==> config.mk <==
export PLATFORM = ihp-sg13g2
export DESIGN_NAME = rotate_validator
export DESIGN_NICKNAME = d
export VERILOG_FILES = /design/src/rtl/rotate_validator.sv
export SDC_FILE = /design/constraint.sdc
export NUM_CORES = 1
export LEC_CHECK = 0
export BUFFER_PORTS_ARGS = -buffer_cell sg13g2_buf_2
export CELL_PAD_IN_SITES_DETAIL_PLACEMENT = 1
export CELL_PAD_IN_SITES_GLOBAL_PLACEMENT = 1
export CORE_ASPECT_RATIO = 0.7
export CORE_UTILIZATION = 47
export CTS_CLUSTER_SIZE = 6
export DETAILED_ROUTE_END_ITERATION = 10
export PLACE_DENSITY = 0.95
export REMOVE_ABC_BUFFERS = 1
export SLEW_MARGIN = 20
export SYNTH_ARGS = -nofsm -noshare
export SYNTH_HDL_FRONTEND = slang
export SYNTH_SLANG_ARGS = --single-unit
export TNS_END_PERCENT = 100
==> constraint.sdc <==
create_clock -name clk -period 3.25 [get_ports clk]
set_input_delay 0.1625 -clock clk [delete_from_list [all_inputs] [get_ports clk]]
set_output_delay 0.1625 -clock clk [all_outputs]
set_load 0.05 [all_outputs]
==> src/rtl/rotate_validator.sv <==
// rotate_validator: holds the active piece and commits a proposed rotation only when all four
// candidate tiles are inside the playfield and unoccupied on the board RAM.
module rotate_validator #(
    parameter int COLS = 10,
    parameter int ROWS = 20,
    parameter int X_W  = 4,
    parameter int Y_W  = 5
) (
    input  logic             clk,
    input  logic             rst_n,
    input  logic             load,
    input  logic [4*X_W-1:0] load_x,
    input  logic [4*Y_W-1:0] load_y,
    input  logic             start,
    input  logic [4*X_W-1:0] prop_x,
    input  logic [4*Y_W-1:0] prop_y,
    output logic             rd_en,
    output logic [X_W-1:0]   rd_x,
    output logic [Y_W-1:0]   rd_y,
    input  logic             rd_data,
    output logic             busy,
    output logic             done,
    output logic             accepted,
    output logic [4*X_W-1:0] cur_x,
    output logic [4*Y_W-1:0] cur_y
);
    typedef enum logic [1:0] {IDLE, CHECK, LAST} state_t;
    localparam logic [X_W:0] COLS_L = (X_W+1)'(COLS);
    localparam logic [Y_W:0] ROWS_L = (Y_W+1)'(ROWS);
    state_t             state;
    logic [1:0]         idx, nidx;
    logic [4*X_W-1:0]   px;
    logic [4*Y_W-1:0]   py;
    logic               fail, rd_q, hit, pass, n_ok, s_ok;
    logic [X_W-1:0]     nx, sx;
    logic [Y_W-1:0]     ny, sy;

    function automatic logic in_bounds(input logic [X_W-1:0] x, input logic [Y_W-1:0] y);
        return ({1'b0, x} < COLS_L) && ({1'b0, y} < ROWS_L);
    endfunction

    // rd_q remembers whether last cycle issued a read, so rd_data is only trusted for real reads
    always_comb begin
        nidx = idx + 2'd1;
        nx = px[nidx*X_W +: X_W];
        ny = py[nidx*Y_W +: Y_W];
        sx = prop_x[X_W-1:0];
        sy = prop_y[Y_W-1:0];
        n_ok = in_bounds(nx, ny);
        s_ok = in_bounds(sx, sy);
        hit = rd_q && rd_data && (idx != 2'd0);
        pass = !(fail || hit);
    end

    always_ff @(posedge clk or negedge rst_n) begin
        if (!rst_n) begin
            state    <= IDLE;
            idx      <= 2'd0;
            px       <= '0;
            py       <= '0;
            fail     <= 1'b0;
            rd_q     <= 1'b0;
            rd_en    <= 1'b0;
            rd_x     <= '0;
            rd_y     <= '0;
            busy     <= 1'b0;
            done     <= 1'b0;
            accepted <= 1'b0;
            cur_x    <= '0;
            cur_y    <= '0;
        end else begin
            done <= 1'b0;
            rd_q <= rd_en;
            case (state)
                IDLE: begin
                    if (load) begin
                        cur_x <= load_x;
                        cur_y <= load_y;
                    end else if (start) begin
                        px    <= prop_x;
                        py    <= prop_y;
                        idx   <= 2'd0;
                        state <= CHECK;
                        busy  <= 1'b1;
                        rd_en <= s_ok;
                        fail  <= !s_ok;
                        if (s_ok) begin
                            rd_x <= sx;
                            rd_y <= sy;
                        end
                    end
                end
                CHECK: begin
                    if (idx == 2'd3) begin
                        rd_en <= 1'b0;
                        fail  <= !pass;
                        state <= LAST;
                    end else begin
                        idx   <= nidx;
                        rd_en <= n_ok;
                        fail  <= !pass || !n_ok;
                        if (n_ok) begin
                            rd_x <= nx;
                            rd_y <= ny;
                        end
                    end
                end
                LAST: begin
                    state    <= IDLE;
                    busy     <= 1'b0;
                    done     <= 1'b1;
                    accepted <= pass;
                    if (pass) begin
                        cur_x <= px;
                        cur_y <= py;
                    end
                end
                default: state <= IDLE;
            endcase
        end
    end
endmodule

-- Word level (Yosys, flattened, before mapping)
Index checks and enable logic that the tools add are counted.
- bits in registers: 91
- bits in latches: 0
- memory bits (writable): 0
- memory bits (read-only): 0
- bits of input ports: 77
- output and inout bits: 49
- memories kept: 0
- add/subtract/negate cells: 1
- multiply operators: 1
- div/mod/pow operators: 0
- $lt $le $gt $ge: 4
- equal/unequal tests: 11
- shift-type cells: 2
- mux-type cells: 38
- bitwise gates (word level): 1
- reduce and logical (&&, ||, !) cells: 20
- operators by type and width (kind ; number):
    2-to-1 mux 20 bit ; 2
    one-hot mux 20 bit (2 select lines) ; 1
    2-to-1 mux 16 bit ; 2
    one-hot mux 16 bit (2 select lines) ; 1
    2-to-1 mux 5 bit ; 5
    2-to-1 mux 4 bit ; 5
    variable part select 20 x 6 -> 5 bit ; 1
    inequality test 2 bit (second input constant) ; 8
    variable part select 16 x 5 -> 4 bit ; 1
    AND reduction 3 bit ; 5
    2-to-1 mux 2 bit ; 6
    < comparator 5 bit (second input constant) ; 2
    one-hot mux 5 bit (2 select lines) ; 1
    2-to-1 mux 1 bit ; 9
    < comparator 4 bit (second input constant) ; 2
    one-hot mux 2 bit (2 select lines) ; 2
    one-hot mux 4 bit (2 select lines) ; 1
    one-hot mux 1 bit (2 select lines) ; 3
    AND reduction 6 bit ; 1
    nonzero test 2 bit ; 3
    multiplier 2 x 3 -> 5 bit (second input constant) ; 1
    == test 2 bit (second input constant) ; 2
    logical AND 1 bit ; 4
    AND reduction 4 bit ; 1
    6 further kinds ; 9

-- Longest topological paths before layout
Gate-level depths: netlist of run 1.
- depth after elaboration: 9
- mapped depth: 9

-- Worst setup path before layout of run 1
Ideal clock, no wire load.
- path kind: register -> register
- from: register idx[1]
- to: register rd_x[0]
- data arrival time: 1.181 ns
- setup slack: 1.950 ns
- stages on the path, launching flop included: 9
- path through: dfrbpq_1 > buf_8 > buf_16 > mux4_1 > o21ai_1 > nand2_2 > a21o_1 > buf_4 > a21o_1
- word-level cells in the longest chain between the ends: 7
- elaborated cells between the ends (all ways): 14
- classes of those cells: add/sub: 1; mul: 1; order compare: 2; eq/ne: 3; shift: 2; mux: 3; reduce/logical: 2
- RTL lines (element ; RTL line ; source):
    start: declaration ; 31 ; logic [1:0] idx, nidx;
    start signal: assignment ; 99 ; idx <= nidx;
    adder 2 x 1 -> 2 bit ; 44 ; nidx = idx + 2'd1;
    multiplier 2 x 3 -> 5 bit ; 46 ; ny = py[nidx*Y_W +: Y_W];
    variable part select 20 x 6 -> 5 bit ; 46 ;
    < comparator 5 bit ; 39 ; return ({1'b0, x} < COLS_L) && ({1'b0, y} < ROWS_L);
    logical AND 1 bit ; 39 ;
    inequality test 2 bit (no source line) ; - ;
    AND reduction 6 bit (no source line) ; - ;
    end signal: assignment ; 103 ; rd_x <= nx;
    end: declaration ; 18 ; output logic [X_W-1:0] rd_x,
Several ways; a longest one is shown, not always the timed one. The select of a mux whose other input is x is not followed.
A chain may end at the register's enable or synchronous reset.

-- Final worst setup path of run 1
- from: register idx[1]
- to: register rd_y[3]
- word-level cells in the longest chain between the ends: 7
- elaborated cells between the ends (all ways): 14
- classes of those cells: add/sub: 1; mul: 1; order compare: 2; eq/ne: 3; shift: 2; mux: 3; reduce/logical: 2
- RTL lines (element ; RTL line ; source):
    adder 2 x 1 -> 2 bit ; 44 ;
    multiplier 2 x 3 -> 5 bit ; 46 ;
    variable part select 20 x 6 -> 5 bit ; 46 ;
    < comparator 5 bit ; 39 ;
    logical AND 1 bit ; 39 ;
    inequality test 2 bit (no source line) ; - ;
    AND reduction 6 bit (no source line) ; - ;
    end signal: assignment ; 89 ; rd_y <= sy;
    end signal: assignment ; 104 ; rd_y <= ny;
    end: declaration ; 19 ; output logic [Y_W-1:0] rd_y,
Several ways; a longest one is shown, not always the timed one. The select of a mux whose other input is x is not followed.

==> results.cfg, run 1 <==
[setup_path]
start_kind = flip-flop
critical_path.slowest_cell = buf_1
cpPeakStageDelay_ns = 0.36
crit_path_cell_trace = buf_1 -> mux4_1 -> o21ai_1 -> nand2_2 -> a21o_1 -> buf_1 -> a21o_1
required_ns = 3.42
worstPathArrival_ns = 2.18
cp-end-kind = flip-flop
critPathMaxFanout = 7
crit_type = reg2reg
cp_top_family = compound AO/OA/AOI/OAI gates
worstPathBufferInverterCount = 2

[cts]
insertion_delay_ns = 0.30
cts_setup_buffers = 0
holdBufCountCts = 0
cts_tree = built
cts_root_buf = buf_8
htree_levels = 4
clk_pin_slew_worst_paths_ns = 0.03
cts_sinks = 91
clk_path_buf_depth = 2
ctsResizeCount = 0
numCtsBuffers = 17

[power_and_ir_drop]
powerDensity_nw_per_um2 = 552
p_clk_share_pct = 20.1
ir_drop_mv = 3.34
p_sw_share_pct = 29.5
combPwrFrac_pct = 32.7
intPower_uw = 3780
p_total_uw = 5360
seq_power_share_pct = 47.2
p_switching_uw = 1580
p_leak_uw = 0.438

[sta]
period_share_pct = 61.8
skew_ns = 0.0117
tns_ns = 0
whs_ns = 0.0548
slew_viol_final = 0
max_freq_ghz = 0.498
setup_viol = 0
rsz0062_at_grt = false
hold_viol = 0
slew_headroom_pct = 74.6
drv_fanout = 1
fin_crit_ns = 2.01
tightest_slew_ns = 0.638

[floorplanning]
n_tap_cell = 0
dieWidth_um = 188
die-area_um2 = 26800
coreArea_um2 = 16200
rows = 28
io_pins = 126
start_util_pct = 47.8
dieHeight_um = 142

[layout]
instances_no_fill = 477
most-common-layout-cells = buf_2 (127), mux2_1 (108), dfrbpq_1 (91)
diodes = 0
layout_commonest_cell = buf_2
multi_input_area_um2 = 3040
nets = 551
fillers = 949
seq_area_um2 = 4460
drive_gt1_share_pct = 30.4
syn2layout_area_growth_pct = 25.5

[synthesis]
ys_types = 25
yosysWarningCount = 1
synthesis.area_um2 = 7730
synth_cells = 312
synth_ff_type = dfrbpq_1
avgSynthCellArea_um2 = 24.8
yosysSeqAreaShare_pct = 57.7
ys_ff_latch = 91

[place]
hpwl_um = 13400
dp.cells = 455
io_buffers = 125
gp_congestion = 0.554

[drt]
dr.pass1.iters = 4
ant_nets = 0
route.detailed.drc = 0
num_vias = 2928
drt_iter0_drc = 113
routed_wirelength_um = 16500
wl_per_cell_um = 34.6
via_per_inst = 6.14

[global_route]
grt_usage_pct = 8.52
grt_overflow = 0
grt_antenna_before_repair = 0
grt_pass1_wl_um = 25100
grt_max_degree = 17
grt_pass1_vias = 3427

[worst_hold_path]
hp-class = in2reg

[run_status]
violations = fanout limit
status = finished, violations left

[flow_run]
maxCapViolations = 0
[final cells by class]
| cell class | instances | area share, % |
|---|---|---|
| multi-input cells | 197 | 31.3 |
| repair buffers | 162 | 14.5 |
| flip-flops and latches | 91 | 45.9 |
| clock inverters | 5 | 0.280 |
| clock buffers | 17 | 7.72 |
| inverters | 5 | 0.280 |
[power groups by stage]
stage / Combinational, µW / Clock [µW] / Sequential, µW
6_report: 1750 / 1080 / 2530
5_1_grt: 1870 / 1130 / 2590
2_1_floorplan: 844 / 0 / 2940
4_1_cts: 1770 / 1090 / 2540
3_5_place_dp: 1760 / 0 / 2540
3_3_place_gp: 1700 / 0 / 2530
[cell usage after synthesis (2+ instances only)]
cell      count  area [µm²]
a21oi_1       2        18.1
inv_1         5        27.2
mux2_1      108        1960
nand2b_1      3        27.2
dfrbpq_1     91        4460
nor2b_1       2        18.1
nor2_1        4        29.0
nand2_1      27         196
nand4_1       3        32.7
mux4_1        9         343
buf_1        11        79.8
o21ai_1      19         172
a21o_1       12         152
buf_2         5        45.4
[state kept, by name, summed over array words and instances (netlist names)]
signal / flops
px: 16
idx: 2
cur_x: 16
busy: 1
accepted: 1
cur_y: 20
rd_y: 5
done: 1
rd_x: 4
py: 20
rd_q: 1
state: 2
rd_en: 1
fail: 1
[per-stage QoR]
step           instance area, µm²  setup slack (ns)  utilization (%)
6_report                     9700              1.24             60.1
5_1_grt                      9700              1.12             60.1
4_1_cts                      9700              1.25             60.1
3_5_place_dp                 8930              1.27             55.3
3_3_place_gp                 8930              1.44             55.3
2_1_floorplan                7520             0.742                -
[path summary, 6_finish.rpt]
path	from	endpoint	slack, ns	depth (start not counted)
worst max-delay path	idx[1]	rd_y[3]	1.24	7
worst min-delay path	prop_x[9]	px[9]	0.05	2
worst max register to register	idx[1]	rd_y[3]	1.24	7
worst min register to register	rd_en	rd_q	0.22	0
max in group asynchronous	rst_n	cur_y[14]	2.20	5
min in group asynchronous	rst_n	done	0.06	1
[per-layer routing]
layer,GRT usage (%),wire (µm),up-vias
Metal1,-,-,1534
Metal2,20.1,8320,1348
Metal3,14.6,7960,42
Metal4,0,205,4
Metal5,0,24,-
[kinds of logic (layout without fill, tap and decap cells)]
| kind of cell | after synthesis | after routing | synth area share, % |
|---|---|---|---|
| buffers and inverters | 24 | 189 | 3.05 |
| AND/OR/NAND/NOR | 45 | 45 | 4.72 |
| flip-flops | 91 | 91 | 57.7 |
| multiplexers | 117 | 117 | 29.8 |
| AO/OA/AOI/OAI | 35 | 35 | 4.76 |
[worst register-to-register path: cells and delay by family (launching register included)]
kind                   cells  stage delay (ns)
AO/OA/AOI/OAI              3             0.58
buffers and inverters      2             0.50
multiplexers               1             0.34
flip-flops                 1             0.29
AND/OR/NAND/NOR            1             0.18
(Power assumes the default switching activity.)
==> inputs of run 2 (changes only) <==
- CORE_UTILIZATION: 47 -> 44
- PLACE_DENSITY: 0.95 -> 0.91
- clock period: 3.25 -> 2.01 ns (I/O delays scaled with it)
==> results.cfg, run 2 (same netlist as run 1, synthesis figures left out) <==
[layout]
most-common-layout-cells = buf_2 (129), mux2_1 (108), dfrbpq_1 (91)
drive_gt1_share_pct = 28.9
syn2layout_area_growth_pct = 31.9
layout_commonest_cell = buf_2
fin_util_pct = 61.0
reg.largest.list = cur_y x20, py x20
fillers = 968
nets = 583
diodes = 0
post-route-cell-area_um2 = 10200

[cts]
cts_tree = built
cts_root_buf = buf_8
cts_sinks = 91
htree_levels = 4
numCtsBuffers = 17
ctsResizeCount = 0
clk_pin_slew_worst_paths_ns = 0.03
clk_path_buf_depth = 2
insertion_delay_ns = 0.30

[setup_path]
r2r_slack_ns = 0.30
reg2reg_from = idx[1]
worstPathArrival_ns = 1.89
cp-end-kind = flip-flop
required_ns = 2.19
start_kind = flip-flop
critPathMaxFanout = 8
crit_type = reg2reg
r2r_cells = 7
r2r_end = rd_x[3]

[drt]
num_vias = 3121
route.detailed.drc = 0
via_per_inst = 6.13
drt_iter0_drc = 174
ant_nets = 0
wl_per_cell_um = 36.1
routed_wirelength_um = 18400
dr.pass1.iters = 4

[floorplanning]
dieWidth_um = 193
start_util_pct = 46.2
io_pins = 126
rows = 28
dieHeight_um = 146
n_tap_cell = 0
die-area_um2 = 28200
coreArea_um2 = 16700

[sta]
period_share_pct = 85.0
fin_crit_ns = 1.71
slew_headroom_pct = 78.5
tightest_slew_ns = 0.539
finalWorstSetupSlack_ns = 0.302
skew_ns = 0.00573
whs_ns = 0.0149
rsz0062_at_grt = false
slew_viol_final = 0
setup_viol = 0
max_freq_ghz = 0.586
drv_fanout = 1
hold_viol = 0

[worst_hold_path]
hold_end = px[9]
holdCritStartpoint = prop_x[9]
worstHoldPathCells = 2
hp-class = in2reg

[global_route]
grt_pass1_vias = 3590
grt_overflow = 0
grt_usage_pct = 8.87
grt_max_degree = 17
grt_pass1_wl_um = 27500
grt_antenna_before_repair = 0

[power_and_ir_drop]
p_leak_uw = 0.447
ir_drop_mv = 30.0
powerDensity_nw_per_um2 = 864

[run_status]
violations = fanout limit
status = finished, violations left

[place]
gp_congestion = 0.563
io_buffers = 125
place_area_um2 = 8960
dp_slack_ns = 0.347
hpwl_um = 14000

[flow_run]
maxCapViolations = 0
-- run 2: layout make-up --
class	instances	area, µm²	share of cell area, %
Timing Repair Buffer	194	1900	18.6
Clock buffer	17	749	7.35
Inverter	5	27.2	0.267
Multi-Input combinational cell	197	3040	29.8
Sequential cell	91	4460	43.7
Clock inverter	5	27.2	0.267
-- run 2: what timing repair did --
item | 4_1_cts | 5_1_grt
setup buffers | 0 | 0
setup endpoints to repair | 0 | 0
endpoints found under the hold margin | 25 | 3
hold buffers | 25 | 3
-- run 2: critical path, cell delays in order, from the launching register on --
cell and delay, ns:
dfrbpq_1 0.36, buf_1 0.18, mux4_1 0.30, o21ai_1 0.16, nand2_2 0.12, a21o_1 0.17
buf_1 0.14, a21o_1 0.14
-- run 2: worst max path at each step --
stage	from	to	depth (start not counted)
2_1_floorplan	state[1]	px[0]	2
3_3_place_gp	idx[1]	rd_y[0]	7
3_5_place_dp	idx[1]	rd_x[3]	7
4_1_cts	idx[1]	rd_x[3]	7
5_1_grt	idx[1]	rd_x[1]	7
6_report	idx[1]	rd_x[3]	7
-- run 2: layer usage --
layer / track usage [%] / wire (µm) / up-vias
Metal3: 15.1 / 8640 / 30
Metal1: - / - / 1602
Metal4: 0 / 163 / 0
Metal5: 0 / 0 / -
Metal2: 20.8 / 9580 / 1489
-- run 2: where the power goes --
group	total, µW	internal, µW	switching (µW)
registers	4110	3670	440
clock network	1770	1200	569
logic	2930	1280	1650
total	8810	6150	2660
-- run 2: per-stage QoR --
| step | total power (µW) | TNS, ns | cells |
|---|---|---|---|
| after floorplan | 6110 | -19.11 | 293 |
| after global placement | 6870 | 0 | 459 |
| after detailed placement | 6990 | 0 | 459 |
| after CTS | 8830 | 0 | 506 |
| after global routing | 9170 | 0 | 509 |
| final | 8810 | 0 | 509 |
==> inputs of run 3 (changes only) <==
- ABC_AREA: default -> 1
- CORE_UTILIZATION: 44 -> 42
- clock period: 2.01 -> 1.8 ns (I/O delays scaled with it)
==> results.cfg, run 3 <==
[global_route]
grt_pass1_vias = 4672
grt_pass1_wl_um = 33900
grt_max_degree = 17
grt_usage_pct = 9.70
grt_overflow = 0
grt_antenna_before_repair = 0

[place]
gp_congestion = 0.567
io_buffers = 125
place_area_um2 = 9460
hpwl_um = 16400

[sta]
max_freq_ghz = 0.632
drv_fanout = 1
setup_viol = 0
rsz0062_at_grt = false
period_share_pct = 88.0
tightest_slew_ns = 0.246
hold_viol = 0
skew_ns = 0.00722
fin_crit_ns = 1.58
slew_viol_final = 0
slew_headroom_pct = 90.2
tns_ns = 0
whs_ns = 0.0138

[cts]
clk_pin_slew_worst_paths_ns = 0.03
cts_sinks = 91
insertion_delay_ns = 0.30
htree_levels = 4
cts_setup_buffers = 0
clk_path_buf_depth = 2
cts_root_buf = buf_8
cts_tree = built
numCtsBuffers = 17

[layout]
syn2layout_area_growth_pct = 30.9
most-common-layout-cells = buf_2 (129), nand2_1 (119), dfrbpq_1 (91)
fillers = 1269
nets = 808
drive_gt1_share_pct = 27.2
multi_input_area_um2 = 3100
reg.largest.list = cur_y x20, py x20
post-route-cell-area_um2 = 10800
fin_util_pct = 57.0
diodes = 0
layout_commonest_cell = buf_2
seq_area_um2 = 4460

[synthesis]
yosysSeqAreaShare_pct = 54.2
ys_ff_latch = 91
yosysWarningCount = 1
avgSynthCellArea_um2 = 15.9
synthMostInstantiatedCell = nand2_1
synthesis.area_um2 = 8230
ys_top_cells_by_count = nand2_1 (119), dfrbpq_1 (91), o21ai_1 (76)
synth_cells = 516
synth_area_leaders = dfrbpq_1 (54%), nand2_1 (10%), o21ai_1 (8.4%)
synth_top_area_share_pct = 54.2
ys_types = 22
synth_ff_type = dfrbpq_1
yosys.area.top_type = dfrbpq_1

[drt]
drt_iter0_drc = 279
wl_metal3_um = 9670
routed_wirelength_um = 22100
route.detailed.drc = 0
num_vias = 4293
via_per_inst = 5.85
dr.pass1.iters = 4
dr_wl_metal4_um = 735
ant_nets = 0
drt-metal2-wl_um = 11600
wl_per_cell_um = 30.1

[setup_path]
required_ns = 1.98
start_kind = flip-flop
critPathMaxFanout = 8
worstPathArrival_ns = 1.76
crit_type = reg2reg
cp-end-kind = flip-flop

[floorplanning]
coreArea_um2 = 18900
io_pins = 126
dieWidth_um = 202
start_util_pct = 43.6
die-area_um2 = 30800
dieHeight_um = 152
n_tap_cell = 0
rows = 30

[power_and_ir_drop]
ir_drop_mv = 19.3
powerDensity_nw_per_um2 = 921
p_total_uw = 9920
p_leak_uw = 0.510

[run_status]
status = finished, violations left
violations = fanout limit

[flow_run]
maxCapViolations = 0

[worst_hold_path]
hp-class = in2reg
## run 3: cell count changes after synthesis, moves of 16 or more
cell	delta
a21oi_2	+34
inv_1	+41
mux2_1	-106
nand2_1	+92
nand3_1	+16
nor2_1	+46
o21ai_1	+57
## run 3: cell type report
type | instances | area share [%]
Timing Repair Buffer | 224 | 20.0
Clock inverter | 5 | 0.253
Sequential cell | 91 | 41.4
Multi-Input combinational cell | 347 | 28.8
Clock buffer | 17 | 6.96
Inverter | 50 | 2.59
## run 3: worst max-delay path, stage by stage (launching register included)
cell      delay (ns)
dfrbpq_1        0.25
nor2_2          0.17
inv_2           0.06
and3_1          0.10
nor2_2          0.07
nand2_2         0.07
o21ai_1         0.10
buf_1           0.24
buf_1           0.24
nor2_1          0.10
a21oi_2         0.06
## run 3: where the power goes
group / switching, µW / internal [µW]
Combinational: 2440 / 1070
Clock: 636 / 1340
Sequential: 369 / 4060
Total: 3450 / 6470
## run 3: final timing paths
kind / startpoint / end / slack (ns) / cells after the start
max: idx[0] / cur_x[3] / 0.22 / 10
min: prop_x[2] / px[2] / 0.01 / 3
max reg2reg: idx[0] / cur_x[3] / 0.22 / 10
min reg2reg: rd_en / rd_q / 0.22 / 0
max in group asynchronous: rst_n / cur_y[7] / 1.21 / 3
min in group asynchronous: rst_n / rd_x[0] / 0.05 / 1
## run 3: per-layer routing
metal	global-route usage, %	part of all wire [%]
Metal2	24.6	53
Metal3	15.2	44
Metal4	0.0868	3.3
Metal5	0	0.023
## run 3: through the flow
stage,worst slack [ns],cells
CTS,0.186,734
global placement,0.390,679
floorplan,-1.76,488
finish,0.217,734
detailed placement,0.267,679
global route,0.0178,734
## run 3: cells by family after synthesis
group / Yosys count / synth area share [%]
muxes: 2 / 0.441
and+or+nand+nor: 210 / 19.8
buffers and inverters: 78 / 8.14
DFF: 91 / 54.2
AOI/OAI and AO/OA: 135 / 17.4
## run 3: timing repair
action / CTS / global route
resized for setup: 0 / 1
setup endpoints to repair: 0 / 5
hold buffers: 33 / 0
hold endpoints to repair: 33 / 0
